**src/rtl/ram_dma_engine.sv**
```systemverilog
`default_nettype none
// ============================================================================
//  Module      : ram_dma_engine
//  Description : Block-copy initiator for a dual-port scratch RAM (sync write
//                on port X, async read on ports X/Y). When idle, the CPU port
//                passes straight through to the RAM. A START request takes
//                over the RAM and copies Leff = min(LEN, 2**ADDR_SIZE) words
//                from SRC to DST at one word per clock: read on Y, write on X.
//                The copy direction is chosen so that overlapping blocks copy
//                correctly (memmove semantics).
//  Optional    : `define DMA_FILL_EN adds FILL/PAT ports. When FILL is set
//                with START, the latched PAT word is written to
//                DST..DST+Leff-1 (always ascending) instead of copying.
//  Ports       :
//    CLK, RST                 clock, synchronous active-high reset
//    START, SRC, DST, LEN     transfer request and parameters (IDLE only)
//    FILL, PAT                fill request and pattern (DMA_FILL_EN only)
//    BUSY, DONE               registered status: copying / one-cycle finish
//    CPU_ADRX/ADRY/DIN/WE     CPU side of the RAM port
//    RAM_ADRX/ADRY/DIN/WE     RAM side of the RAM port
//    RAM_DY                   RAM async read data from port Y
//  Revision    : 1.0  initial release
// ============================================================================
module ram_dma_engine #(
    parameter int ADDR_SIZE = 5,
    parameter int DATA_SIZE = 8
) (
    input  logic                 CLK,
    input  logic                 RST,
    input  logic                 START,
    input  logic [ADDR_SIZE-1:0] SRC,
    input  logic [ADDR_SIZE-1:0] DST,
    input  logic [ADDR_SIZE:0]   LEN,
`ifdef DMA_FILL_EN
    input  logic                 FILL,
    input  logic [DATA_SIZE-1:0] PAT,
`endif
    output logic                 BUSY,
    output logic                 DONE,
    input  logic [ADDR_SIZE-1:0] CPU_ADRX,
    input  logic [ADDR_SIZE-1:0] CPU_ADRY,
    input  logic [DATA_SIZE-1:0] CPU_DIN,
    input  logic                 CPU_WE,
    output logic [ADDR_SIZE-1:0] RAM_ADRX,
    output logic [ADDR_SIZE-1:0] RAM_ADRY,
    output logic [DATA_SIZE-1:0] RAM_DIN,
    output logic                 RAM_WE,
    input  logic [DATA_SIZE-1:0] RAM_DY
);

    // RAM depth as a count value, and unit steps for pointer/count arithmetic
    localparam logic [ADDR_SIZE:0]   c_DEPTH   = {1'b1, {ADDR_SIZE{1'b0}}};
    localparam logic [ADDR_SIZE-1:0] c_ONE     = {{(ADDR_SIZE-1){1'b0}}, 1'b1};
    localparam logic [ADDR_SIZE:0]   c_CNT_ONE = {{ADDR_SIZE{1'b0}}, 1'b1};

    typedef enum logic [1:0] {
        S_IDLE = 2'd0,
        S_COPY = 2'd1,
        S_FIN  = 2'd2
    } state_t;

    state_t                 r_state;
    state_t                 w_state_nxt;
    logic [ADDR_SIZE-1:0]   r_sptr;
    logic [ADDR_SIZE-1:0]   r_dptr;
    logic [ADDR_SIZE:0]     r_cnt;
    logic                   r_desc;
    logic                   r_busy;
    logic                   r_done;

    logic [ADDR_SIZE:0]     w_leff;
    logic [ADDR_SIZE-1:0]   w_diff;
    logic [ADDR_SIZE-1:0]   w_lm1;
    logic                   w_desc;
    logic [ADDR_SIZE-1:0]   w_sptr_init;
    logic [ADDR_SIZE-1:0]   w_dptr_init;
    logic                   w_accept;

    logic                   w_fill_req;
    logic                   w_fill_act;
    logic [DATA_SIZE-1:0]   w_fill_din;

    // ------------------------------------------------------------------------
    // Request decode (only meaningful in IDLE)
    // ------------------------------------------------------------------------
    assign w_accept = (r_state == S_IDLE) && START;
    assign w_leff   = (LEN > c_DEPTH) ? c_DEPTH : LEN;
    assign w_diff   = DST - SRC;
    // Leff-1 modulo depth; for Leff == depth the low bits are 0 and this
    // correctly wraps to depth-1.
    assign w_lm1    = w_leff[ADDR_SIZE-1:0] - c_ONE;

    // A destination lying just above the source inside the block would be
    // overwritten before it is read when copying upwards, so copy downwards.
    // Fills have no source and always run ascending.
    assign w_desc = !w_fill_req && (w_diff != '0) && ({1'b0, w_diff} < w_leff);

    assign w_sptr_init = w_desc ? (SRC + w_lm1) : SRC;
    assign w_dptr_init = w_desc ? (DST + w_lm1) : DST;

    // ------------------------------------------------------------------------
    // Optional fill feature
    // ------------------------------------------------------------------------
`ifdef DMA_FILL_EN
    logic                 r_fill;
    logic [DATA_SIZE-1:0] r_pat;

    always_ff @(posedge CLK) begin
        if (RST) begin
            r_fill <= 1'b0;
            r_pat  <= '0;
        end else if (w_accept) begin
            r_fill <= FILL;
            r_pat  <= PAT;
        end
    end

    assign w_fill_req = FILL;
    assign w_fill_act = r_fill;
    assign w_fill_din = r_pat;
`else
    assign w_fill_req = 1'b0;
    assign w_fill_act = 1'b0;
    assign w_fill_din = '0;
`endif

    // ------------------------------------------------------------------------
    // State register and datapath registers
    // ------------------------------------------------------------------------
    always_ff @(posedge CLK) begin
        if (RST) begin
            r_state <= S_IDLE;
            r_sptr  <= '0;
            r_dptr  <= '0;
            r_cnt   <= '0;
            r_desc  <= 1'b0;
            r_busy  <= 1'b0;
            r_done  <= 1'b0;
        end else begin
            r_state <= w_state_nxt;
            // Status flags are registered copies of the upcoming state
            r_busy  <= (w_state_nxt == S_COPY);
            r_done  <= (w_state_nxt == S_FIN);
            if (w_accept) begin
                r_sptr <= w_sptr_init;
                r_dptr <= w_dptr_init;
                r_cnt  <= w_leff;
                r_desc <= w_desc;
            end else if (r_state == S_COPY) begin
                r_sptr <= r_desc ? (r_sptr - c_ONE) : (r_sptr + c_ONE);
                r_dptr <= r_desc ? (r_dptr - c_ONE) : (r_dptr + c_ONE);
                r_cnt  <= r_cnt - c_CNT_ONE;
            end
        end
    end

    // ------------------------------------------------------------------------
    // Next state and RAM port multiplexing
    // ------------------------------------------------------------------------
    always_comb begin
        w_state_nxt = r_state;
        RAM_ADRX    = CPU_ADRX;
        RAM_ADRY    = CPU_ADRY;
        RAM_DIN     = CPU_DIN;
        RAM_WE      = CPU_WE;

        case (r_state)
            S_IDLE: begin
                if (START) begin
                    w_state_nxt = (w_leff == '0) ? S_FIN : S_COPY;
                end
            end
            S_COPY: begin
                RAM_ADRX = r_dptr;
                RAM_ADRY = w_fill_act ? CPU_ADRY : r_sptr;
                RAM_DIN  = w_fill_act ? w_fill_din : RAM_DY;
                // Suppress the write on the edge where reset lands so an
                // aborted transfer leaves no further DMA write behind.
                RAM_WE   = !RST;
                if (r_cnt == c_CNT_ONE) begin
                    w_state_nxt = S_FIN;
                end
            end
            S_FIN: begin
                w_state_nxt = S_IDLE;
            end
            default: begin
                w_state_nxt = S_IDLE;
            end
        endcase
    end

    assign BUSY = r_busy;
    assign DONE = r_done;

endmodule
`default_nettype wire

```
**config.mk**
```make
export PLATFORM = asap7
export DESIGN_NAME = ram_dma_engine
export DESIGN_NICKNAME = d
export VERILOG_FILES = /design/src/rtl/ram_dma_engine.sv
export SDC_FILE = /design/constraint.sdc
export NUM_CORES = 1
export LEC_CHECK = 0
export ABC_AREA = 1
export BUFFER_PORTS_ARGS = -buffer_cell BUFx4_ASAP7_75t_R
export CAP_MARGIN = 25
export CORE_ASPECT_RATIO = 1.75
export CORE_UTILIZATION = 57
export CORNER = TC
export DETAILED_ROUTE_END_ITERATION = 8
export MAX_ROUTING_LAYER = M5
export PLACE_DENSITY = 0.85
export SLEW_MARGIN = 25
export SYNTH_ARGS = -nofsm -noshare
export SYNTH_HDL_FRONTEND = slang
export SYNTH_SLANG_ARGS = --single-unit
```
**constraint.sdc**
```tcl
# times in ps, capacitances in fF
create_clock -name CLK -period 540 [get_ports CLK]
set_input_delay 54 -clock CLK [delete_from_list [all_inputs] [get_ports CLK]]
set_output_delay 54 -clock CLK [all_outputs]
set_load 2 [all_outputs]
```
==> results of run 1 <==
## power groups by stage
stage / clock [mW] / combinational (mW) / sequential [mW]
CTS: 0.0251 / 0.185 / 0.0670
global route: 0.0265 / 0.193 / 0.0678
floorplan: 0 / 0.153 / 0.0663
detailed placement: 0 / 0.185 / 0.0687
global placement: 0 / 0.183 / 0.0684
finish: 0.0246 / 0.184 / 0.0670
## registers in the layout, indices dropped and copies added (netlist names)
name,count
DONE,1
BUSY,1
r_sptr,5
r_cnt,6
r_desc,1
r_dptr,5
## worst paths after layout
check	start	end	slack [ps]	depth (start not counted)
min reg2reg	r_dptr[4]$_SDFFE_PP0P_	r_dptr[4]$_SDFFE_PP0P_	76	2
max	DONE$_SDFF_PP0_	RAM_ADRX[1]	112	6
min	RST	r_cnt[5]$_SDFFE_PP0P_	26	2
max reg2reg	DONE$_SDFF_PP0_	r_sptr[1]$_SDFFE_PP0P_	187	8
## cells by family (layout without fill, tap and decap cells)
group	after synthesis	after routing
AOI/OAI and AO/OA	125	125
xor gates and xnor gates	36	36
adders and majority gates	3	3
buffers and inverters	71	128
DFF	19	19
and+or+nand+nor	125	125
## layout make-up
type	count	area, um^2
Clock buffer	4	0.379
Fill cell	434	21.0
Inverter	54	2.45
Multi-Input combinational cell	289	31.1
Sequential cell	19	5.54
Tap cell	82	2.39
Timing Repair Buffer	70	7.09
## critical path, cell delays in order (launching register included)
cell	delay [ps]
DFFHQNx1_ASAP7_75t_R	106
INVx1_ASAP7_75t_R	30
NOR2x1_ASAP7_75t_R	15
BUFx3_ASAP7_75t_R	35
INVx1_ASAP7_75t_R	65
AO21x1_ASAP7_75t_R	39
BUFx4_ASAP7_75t_R	28
## through the flow
step	worst slack, ps	utilization
6_report	112	0.700
5_1_grt	90.6	0.700
4_1_cts	109	0.700
3_5_place_dp	60.4	0.695
3_3_place_gp	68.8	0.695
2_1_floorplan	131	-
## Yosys cell counts
master and n:
AOI22x1_ASAP7_75t_R 1, NAND2x1_ASAP7_75t_R 41, BUFx5_ASAP7_75t_R 1, FAx1_ASAP7_75t_R 3, INVx2_ASAP7_75t_R 1, BUFx3_ASAP7_75t_R 1, NOR2x1_ASAP7_75t_R 40, OR3x1_ASAP7_75t_R 1
AND4x1_ASAP7_75t_R 3, AND2x4_ASAP7_75t_R 2, AOI211x1_ASAP7_75t_R 1, OR4x1_ASAP7_75t_R 1, NOR3x1_ASAP7_75t_R 2, INVx1_ASAP7_75t_R 52, BUFx6f_ASAP7_75t_R 5, BUFx2_ASAP7_75t_R 10
OA211x2_ASAP7_75t_R 4, AO32x1_ASAP7_75t_R 4, AND2x2_ASAP7_75t_R 7, AND3x1_ASAP7_75t_R 24, OA21x2_ASAP7_75t_R 10, NAND3x1_ASAP7_75t_R 1, INVx6_ASAP7_75t_R 1, AO22x1_ASAP7_75t_R 1
XNOR2x2_ASAP7_75t_R 12, DFFHQNx1_ASAP7_75t_R 19, XOR2x2_ASAP7_75t_R 24, AOI21x1_ASAP7_75t_R 39, NAND2x2_ASAP7_75t_R 1, AO21x1_ASAP7_75t_R 44, NOR2x2_ASAP7_75t_R 2, OAI21x1_ASAP7_75t_R 21
## cell usage in the layout (no fill, tap or decap), types with 7 or more instances in the layout
cell	count
INVx1_ASAP7_75t_R	52
NOR2x1_ASAP7_75t_R	40
DFFHQNx1_ASAP7_75t_R	19
AO21x1_ASAP7_75t_R	44
AND3x1_ASAP7_75t_R	24
OAI21x1_ASAP7_75t_R	21
AND2x2_ASAP7_75t_R	7
XNOR2x2_ASAP7_75t_R	12
AOI21x1_ASAP7_75t_R	39
OA21x2_ASAP7_75t_R	10
XOR2x2_ASAP7_75t_R	24
NAND2x1_ASAP7_75t_R	41
BUFx4_ASAP7_75t_R	69
## per-layer routing
metal	up-vias	GRT usage
M7	-	-
M6	0	-
M5	0	0.0299
M4	19	0.0138
M3	113	0.240
M2	1669	0.164
M1	1349	-
==> flow_summary.yaml, run 1 <==
timing:
  fin_tns_setup_ps: 0
  share_of_the_cycle_needed_by_the_critical_path_after_routing: 0.793
  setup_viol: 0
  clock_skews_ps: 3.28
  grt_setup_unrepaired: "no"
  relSlewSlack: 0.554
  worst_pin_slew_ps: 143
  period_minus_ws_final_ps: 428
  slew_viol_final: 0
  timing.fmax_ghz: 2.33
  finalHoldWorstSlack_ps: 25.6
  finalHoldViolCount: 0
worst_setup_path:
  setup.worst_path.class: "flop to primary output"
  start_kind: "flop"
  crit_arrival_ps: 374
  worstPathRequired_ps: 486
  worst-path-max-fanout: 22
  worstSetupEndpointType: "primary output"
clock_network:
  clock_sink_total: 19
  htree_levels: 1
  path_clk_slew_ps: 22
  post_cts_resized: 0
  post_cts.repair.setup_buffers: 0
  cts_tree: "done"
  cts-hold-fix-buffers: 0
  cts_buffers: 3
  clkLatencyLatePin_ps: 52
  clock_tree.buffer_depth: 2
  buffer_type_at_the_clock_tree_root: "BUFx4_ASAP7_75t_R"
pwr:
  total_power_density_per_cell_area_nw_per_um2: 5630
  p_sw_frac: 0.415
  totalPowerFinal_uw: 276
  netSwitchingPower_uw: 114
  cell_internal_pwr_uw: 162
  power.sequential.fraction: 0.243
  total_leakage_power_nw: 37.5
  logic_gate_share_of_total_power: 0.668
  clkPwrFrac: 0.089
  vdd.ir_drop.worst_v: 0.00153
detailed_routing:
  drt_first_iter_violations: 13
  m2_length_um: 261
  postRouteAntennaNets: 0
  dr_wl_m4_um: 48
  post_drt_via_cell_ratio: 6.08
  via_count: 3150
  drcViolationCount: 0
  wire_per_inst_um: 1.59
  highest_layer: "M5"
  routed-wl-m3_um: 493
  firstDrtPassIters: 4
  totalWireLength_um: 826
die:
  dieHeight_um: 13.2
  die-area_um2: 111
  core_area_um2: 69.9
  io_pins: 67
  dieWidth_um: 8.40
  initial_core_util: 0.583
  number_of_placement_rows: 41
placed_design:
  port_buffers: 66
  dpl.cell_count: 514
  detailed_place_hpwl_um: 726
  place_congestion: 0.551
  placement.cell_area_um2: 48.6
finish:
  antenna_cells: 0
  fin_cells: 518
  layout_overhead_on_the_synthesized_area_pct: 20.1
  drive_gt1_frac: 0.317
  post-route-cell-area_um2: 49.0
  design.final.nets: 486
hold_path:
  holdCritPathClass: "input port to flop"
global_route:
  grt_start_max_net_pins: 23
  track_usage: 0.124
  grt_pass1_vias: 3200
  overflow: 0
  grt_first_pass_wirelength_um: 1380
status:
  run_status: "finished, final reports clean"
synth:
  post_synth_num_cell_types: 32
  yosys_warnings: 1
  syn-num-nets: 428
  synthTopCellsByArea: "DFFHQNx1_ASAP7_75t_R (14%), AOI21x1_ASAP7_75t_R (11%), AO21x1_ASAP7_75t_R (9.4%), XOR2x2_ASAP7_75t_R (9.4%), NAND2x1_ASAP7_75t_R (8.8%)"
  post_synth_and_or_nand_nor_area_fraction: 0.282
  netlist.area_leader.share: 0.136
  synth-seq-area-share: 0.136
  synth_fa_ha_area_frac: 0.0150
  syn_inst: 379
  synthesis.area_um2: 40.8
  postSynthRegisterBits: 19
  synth_comb_area_leader: "compound AO/OA/AOI/OAI gates"
  syn_avg_cell_area_um2: 0.108
  synth_compound_gate_area_share: 0.325
  post-synth-top-area-cell: "DFFHQNx1_ASAP7_75t_R"
  synthXorXnorAreaFrac: 0.142
run:
  cap_violations: 0
Note: power is estimated with default switching activity, not from simulation.
==> run 2, diff against run 1 <==
CORE_UTILIZATION = 51   (was 57)
PLACE_DENSITY = 0.8   (was 0.85)
clock period = 390 ps   (was 540 ps; I/O delays follow)
==> run 2 against run 1 <==
  * Core utilization down 6.1 points
  * Worst hold slack got worse by 15 ps
  * Design area grew 1.5%
  * Wire length up 5.6%
  * Sequential power rose by 37%
  * Total power up 43%
  * Die area grew 9.4%
  * Largest cell class unchanged
==> flow_summary.yaml, run 2 (same netlist as run 1, synthesis figures left out) <==
pwr:
  total_leakage_power_nw: 38.5
  total_power_density_per_cell_area_nw_per_um2: 7940
  vdd.ir_drop.worst_v: 0.00250
finish:
  layout_overhead_on_the_synthesized_area_pct: 21.9
  most_frequent_standard_cell_in_the_layout_excluding_fill_and_tap_cells: "BUFx4_ASAP7_75t_R"
  post-route-cell-area_um2: 49.7
  reg.largest.list: "r_cnt: 6 flops, r_dptr: 5 flops, r_sptr: 5 flops"
  largest_register_ffs: 6
  max_flop_register: "r_cnt"
  drive_gt1_frac: 0.327
  design.final.nets: 491
  layout_common_cells: "BUFx4_ASAP7_75t_R (69), INVx1_ASAP7_75t_R (51), AO21x1_ASAP7_75t_R (44), NAND2x1_ASAP7_75t_R (41), NOR2x1_ASAP7_75t_R (40)"
  final.fill_count: 453
  antenna_cells: 0
  fin_cells: 527
global_route:
  track_usage: 0.119
  overflow: 0
  grt_first_pass_wirelength_um: 1450
  grt_pass1_vias: 3283
  grt_start_max_net_pins: 23
clock_network:
  cts_tree: "done"
  clkLatencyLatePin_ps: 53
  htree_levels: 1
  cts_buffers: 3
  path_clk_slew_ps: 23
  buffer_type_at_the_clock_tree_root: "BUFx4_ASAP7_75t_R"
  post_cts_resized: 0
  clock_sink_total: 19
  post_cts.repair.setup_buffers: 0
  cts-hold-fix-buffers: 0
  clock_tree.buffer_depth: 2
timing:
  grt_setup_unrepaired: "no"
  slew_viol_final: 0
  setup_viol: 0
  relSlewSlack: 0.550
  share_of_the_cycle_needed_by_the_critical_path_after_routing: 0.891
  worst_pin_slew_ps: 144
  clock_skews_ps: 2.36
  finalHoldViolCount: 0
  fin_tns_setup_ps: 0
  finalHoldWorstSlack_ps: 11.0
  period_minus_ws_final_ps: 347
  timing.fmax_ghz: 2.88
detailed_routing:
  drcViolationCount: 0
  totalWireLength_um: 872
  drt_first_iter_violations: 36
  wire_per_inst_um: 1.65
  postRouteAntennaNets: 0
  post_drt_via_cell_ratio: 6.12
  m2_length_um: 277
  highest_layer: "M5"
  via_count: 3227
  firstDrtPassIters: 4
  routed-wl-m3_um: 523
  dr_wl_m4_um: 45
worst_setup_path:
  setup.worst_path.end: "RAM_DIN[5]"
  timing.critical_path.buf_inv: 3
  cp.depth: 5
  critical_path.reg2reg.startpoint: "DONE$_SDFF_PP0_"
  start_kind: "flop"
  crit_top_cell: "INVx1_ASAP7_75t_R"
  cp_cell_sequence: "INVx1, NOR2x1, INVx1, AO21x1, BUFx4"
  worst-path-max-fanout: 22
  worst_path_max_delay_cell: "DFFHQNx1_ASAP7_75t_R"
  worstPathRequired_ps: 351
  cp_slowest_stage_delay_ps: 72
  r2r-end: "r_cnt[2]$_SDFFE_PP0P_"
  crit_arrival_ps: 308
  ff2ff_path_depth: 7
  rrSetupSlack_ps: 95
  critPathLaunch: "DONE$_SDFF_PP0_"
  critical_path.top_delay_family: "buffers and inverters"
  setup.worst_path.class: "flop to primary output"
  worstSetupEndpointType: "primary output"
status:
  run_status: "finished, final reports clean"
die:
  initial_core_util: 0.525
  dieWidth_um: 8.76
  number_of_placement_rows: 43
  core_area_um2: 77.7
  dieHeight_um: 13.8
  io_pins: 67
  die-area_um2: 121
placed_design:
  placement.cell_area_um2: 49.2
  port_buffers: 66
  dpl.cell_count: 523
  detailed_place_hpwl_um: 766
  place_congestion: 0.547
run:
  cap_violations: 0
hold_path:
  holdCritPathClass: "input port to flop"
[run 2: cell type report]
cell class / count / area, um^2 / area share
Inverter: 54 / 2.46 / 0.0495
Tap cell: 86 / 2.51 / 0.0504
Sequential cell: 19 / 5.54 / 0.111
Multi-Input combinational cell: 289 / 31.1 / 0.626
Timing Repair Buffer: 75 / 7.58 / 0.152
Clock buffer: 4 / 0.510 / 0.0103
[run 2: routing by layer]
layer	GRT usage	up-vias
M1	-	1359
M2	0.158	1729
M3	0.234	121
M4	0.0102	18
M5	0.0298	0
M6	-	0
M7	-	-
[run 2: report_power, final]
| part | switching, mW | internal, mW |
|---|---|---|
| Clock | 0.0195 | 0.0247 |
| Combinational | 0.126 | 0.132 |
| Sequential | 0.0155 | 0.0766 |
| Total | 0.161 | 0.234 |
[run 2: how the worst min path moves through the flow]
| stage | start | endpoint | slack, ps | depth (start not counted) |
|---|---|---|---|---|
| 3_3_place_gp | RST | r_cnt[5]$_SDFFE_PP0P_ | 69 | 2 |
| 6_report | RST | r_cnt[5]$_SDFFE_PP0P_ | 11 | 2 |
| 2_1_floorplan | SRC[0] | r_sptr[0]$_SDFFE_PP0P_ | 47 | 2 |
| 4_1_cts | RST | r_cnt[5]$_SDFFE_PP0P_ | 10 | 2 |
| 3_5_place_dp | RST | r_cnt[5]$_SDFFE_PP0P_ | 70 | 2 |
| 5_1_grt | RST | r_cnt[5]$_SDFFE_PP0P_ | 9 | 2 |
[run 2: worst register-to-register path: cells and delay by family, from the launching register on]
family	cells	stage delay, ps
AOI/OAI and AO/OA	2	69
buffers and inverters	3	93
DFF	1	74
and+or+nand+nor	2	59
[run 2: through the flow]
| step | power (mW) | setup WS, ps | utilization |
|---|---|---|---|
| floorplan | 0.304 | 2.40 | - |
| global placement | 0.351 | -0.913 | 0.633 |
| detailed placement | 0.354 | -9.00 | 0.633 |
| CTS | 0.396 | 41.7 | 0.640 |
| global route | 0.410 | 26.9 | 0.640 |
| finish | 0.395 | 42.5 | 0.640 |
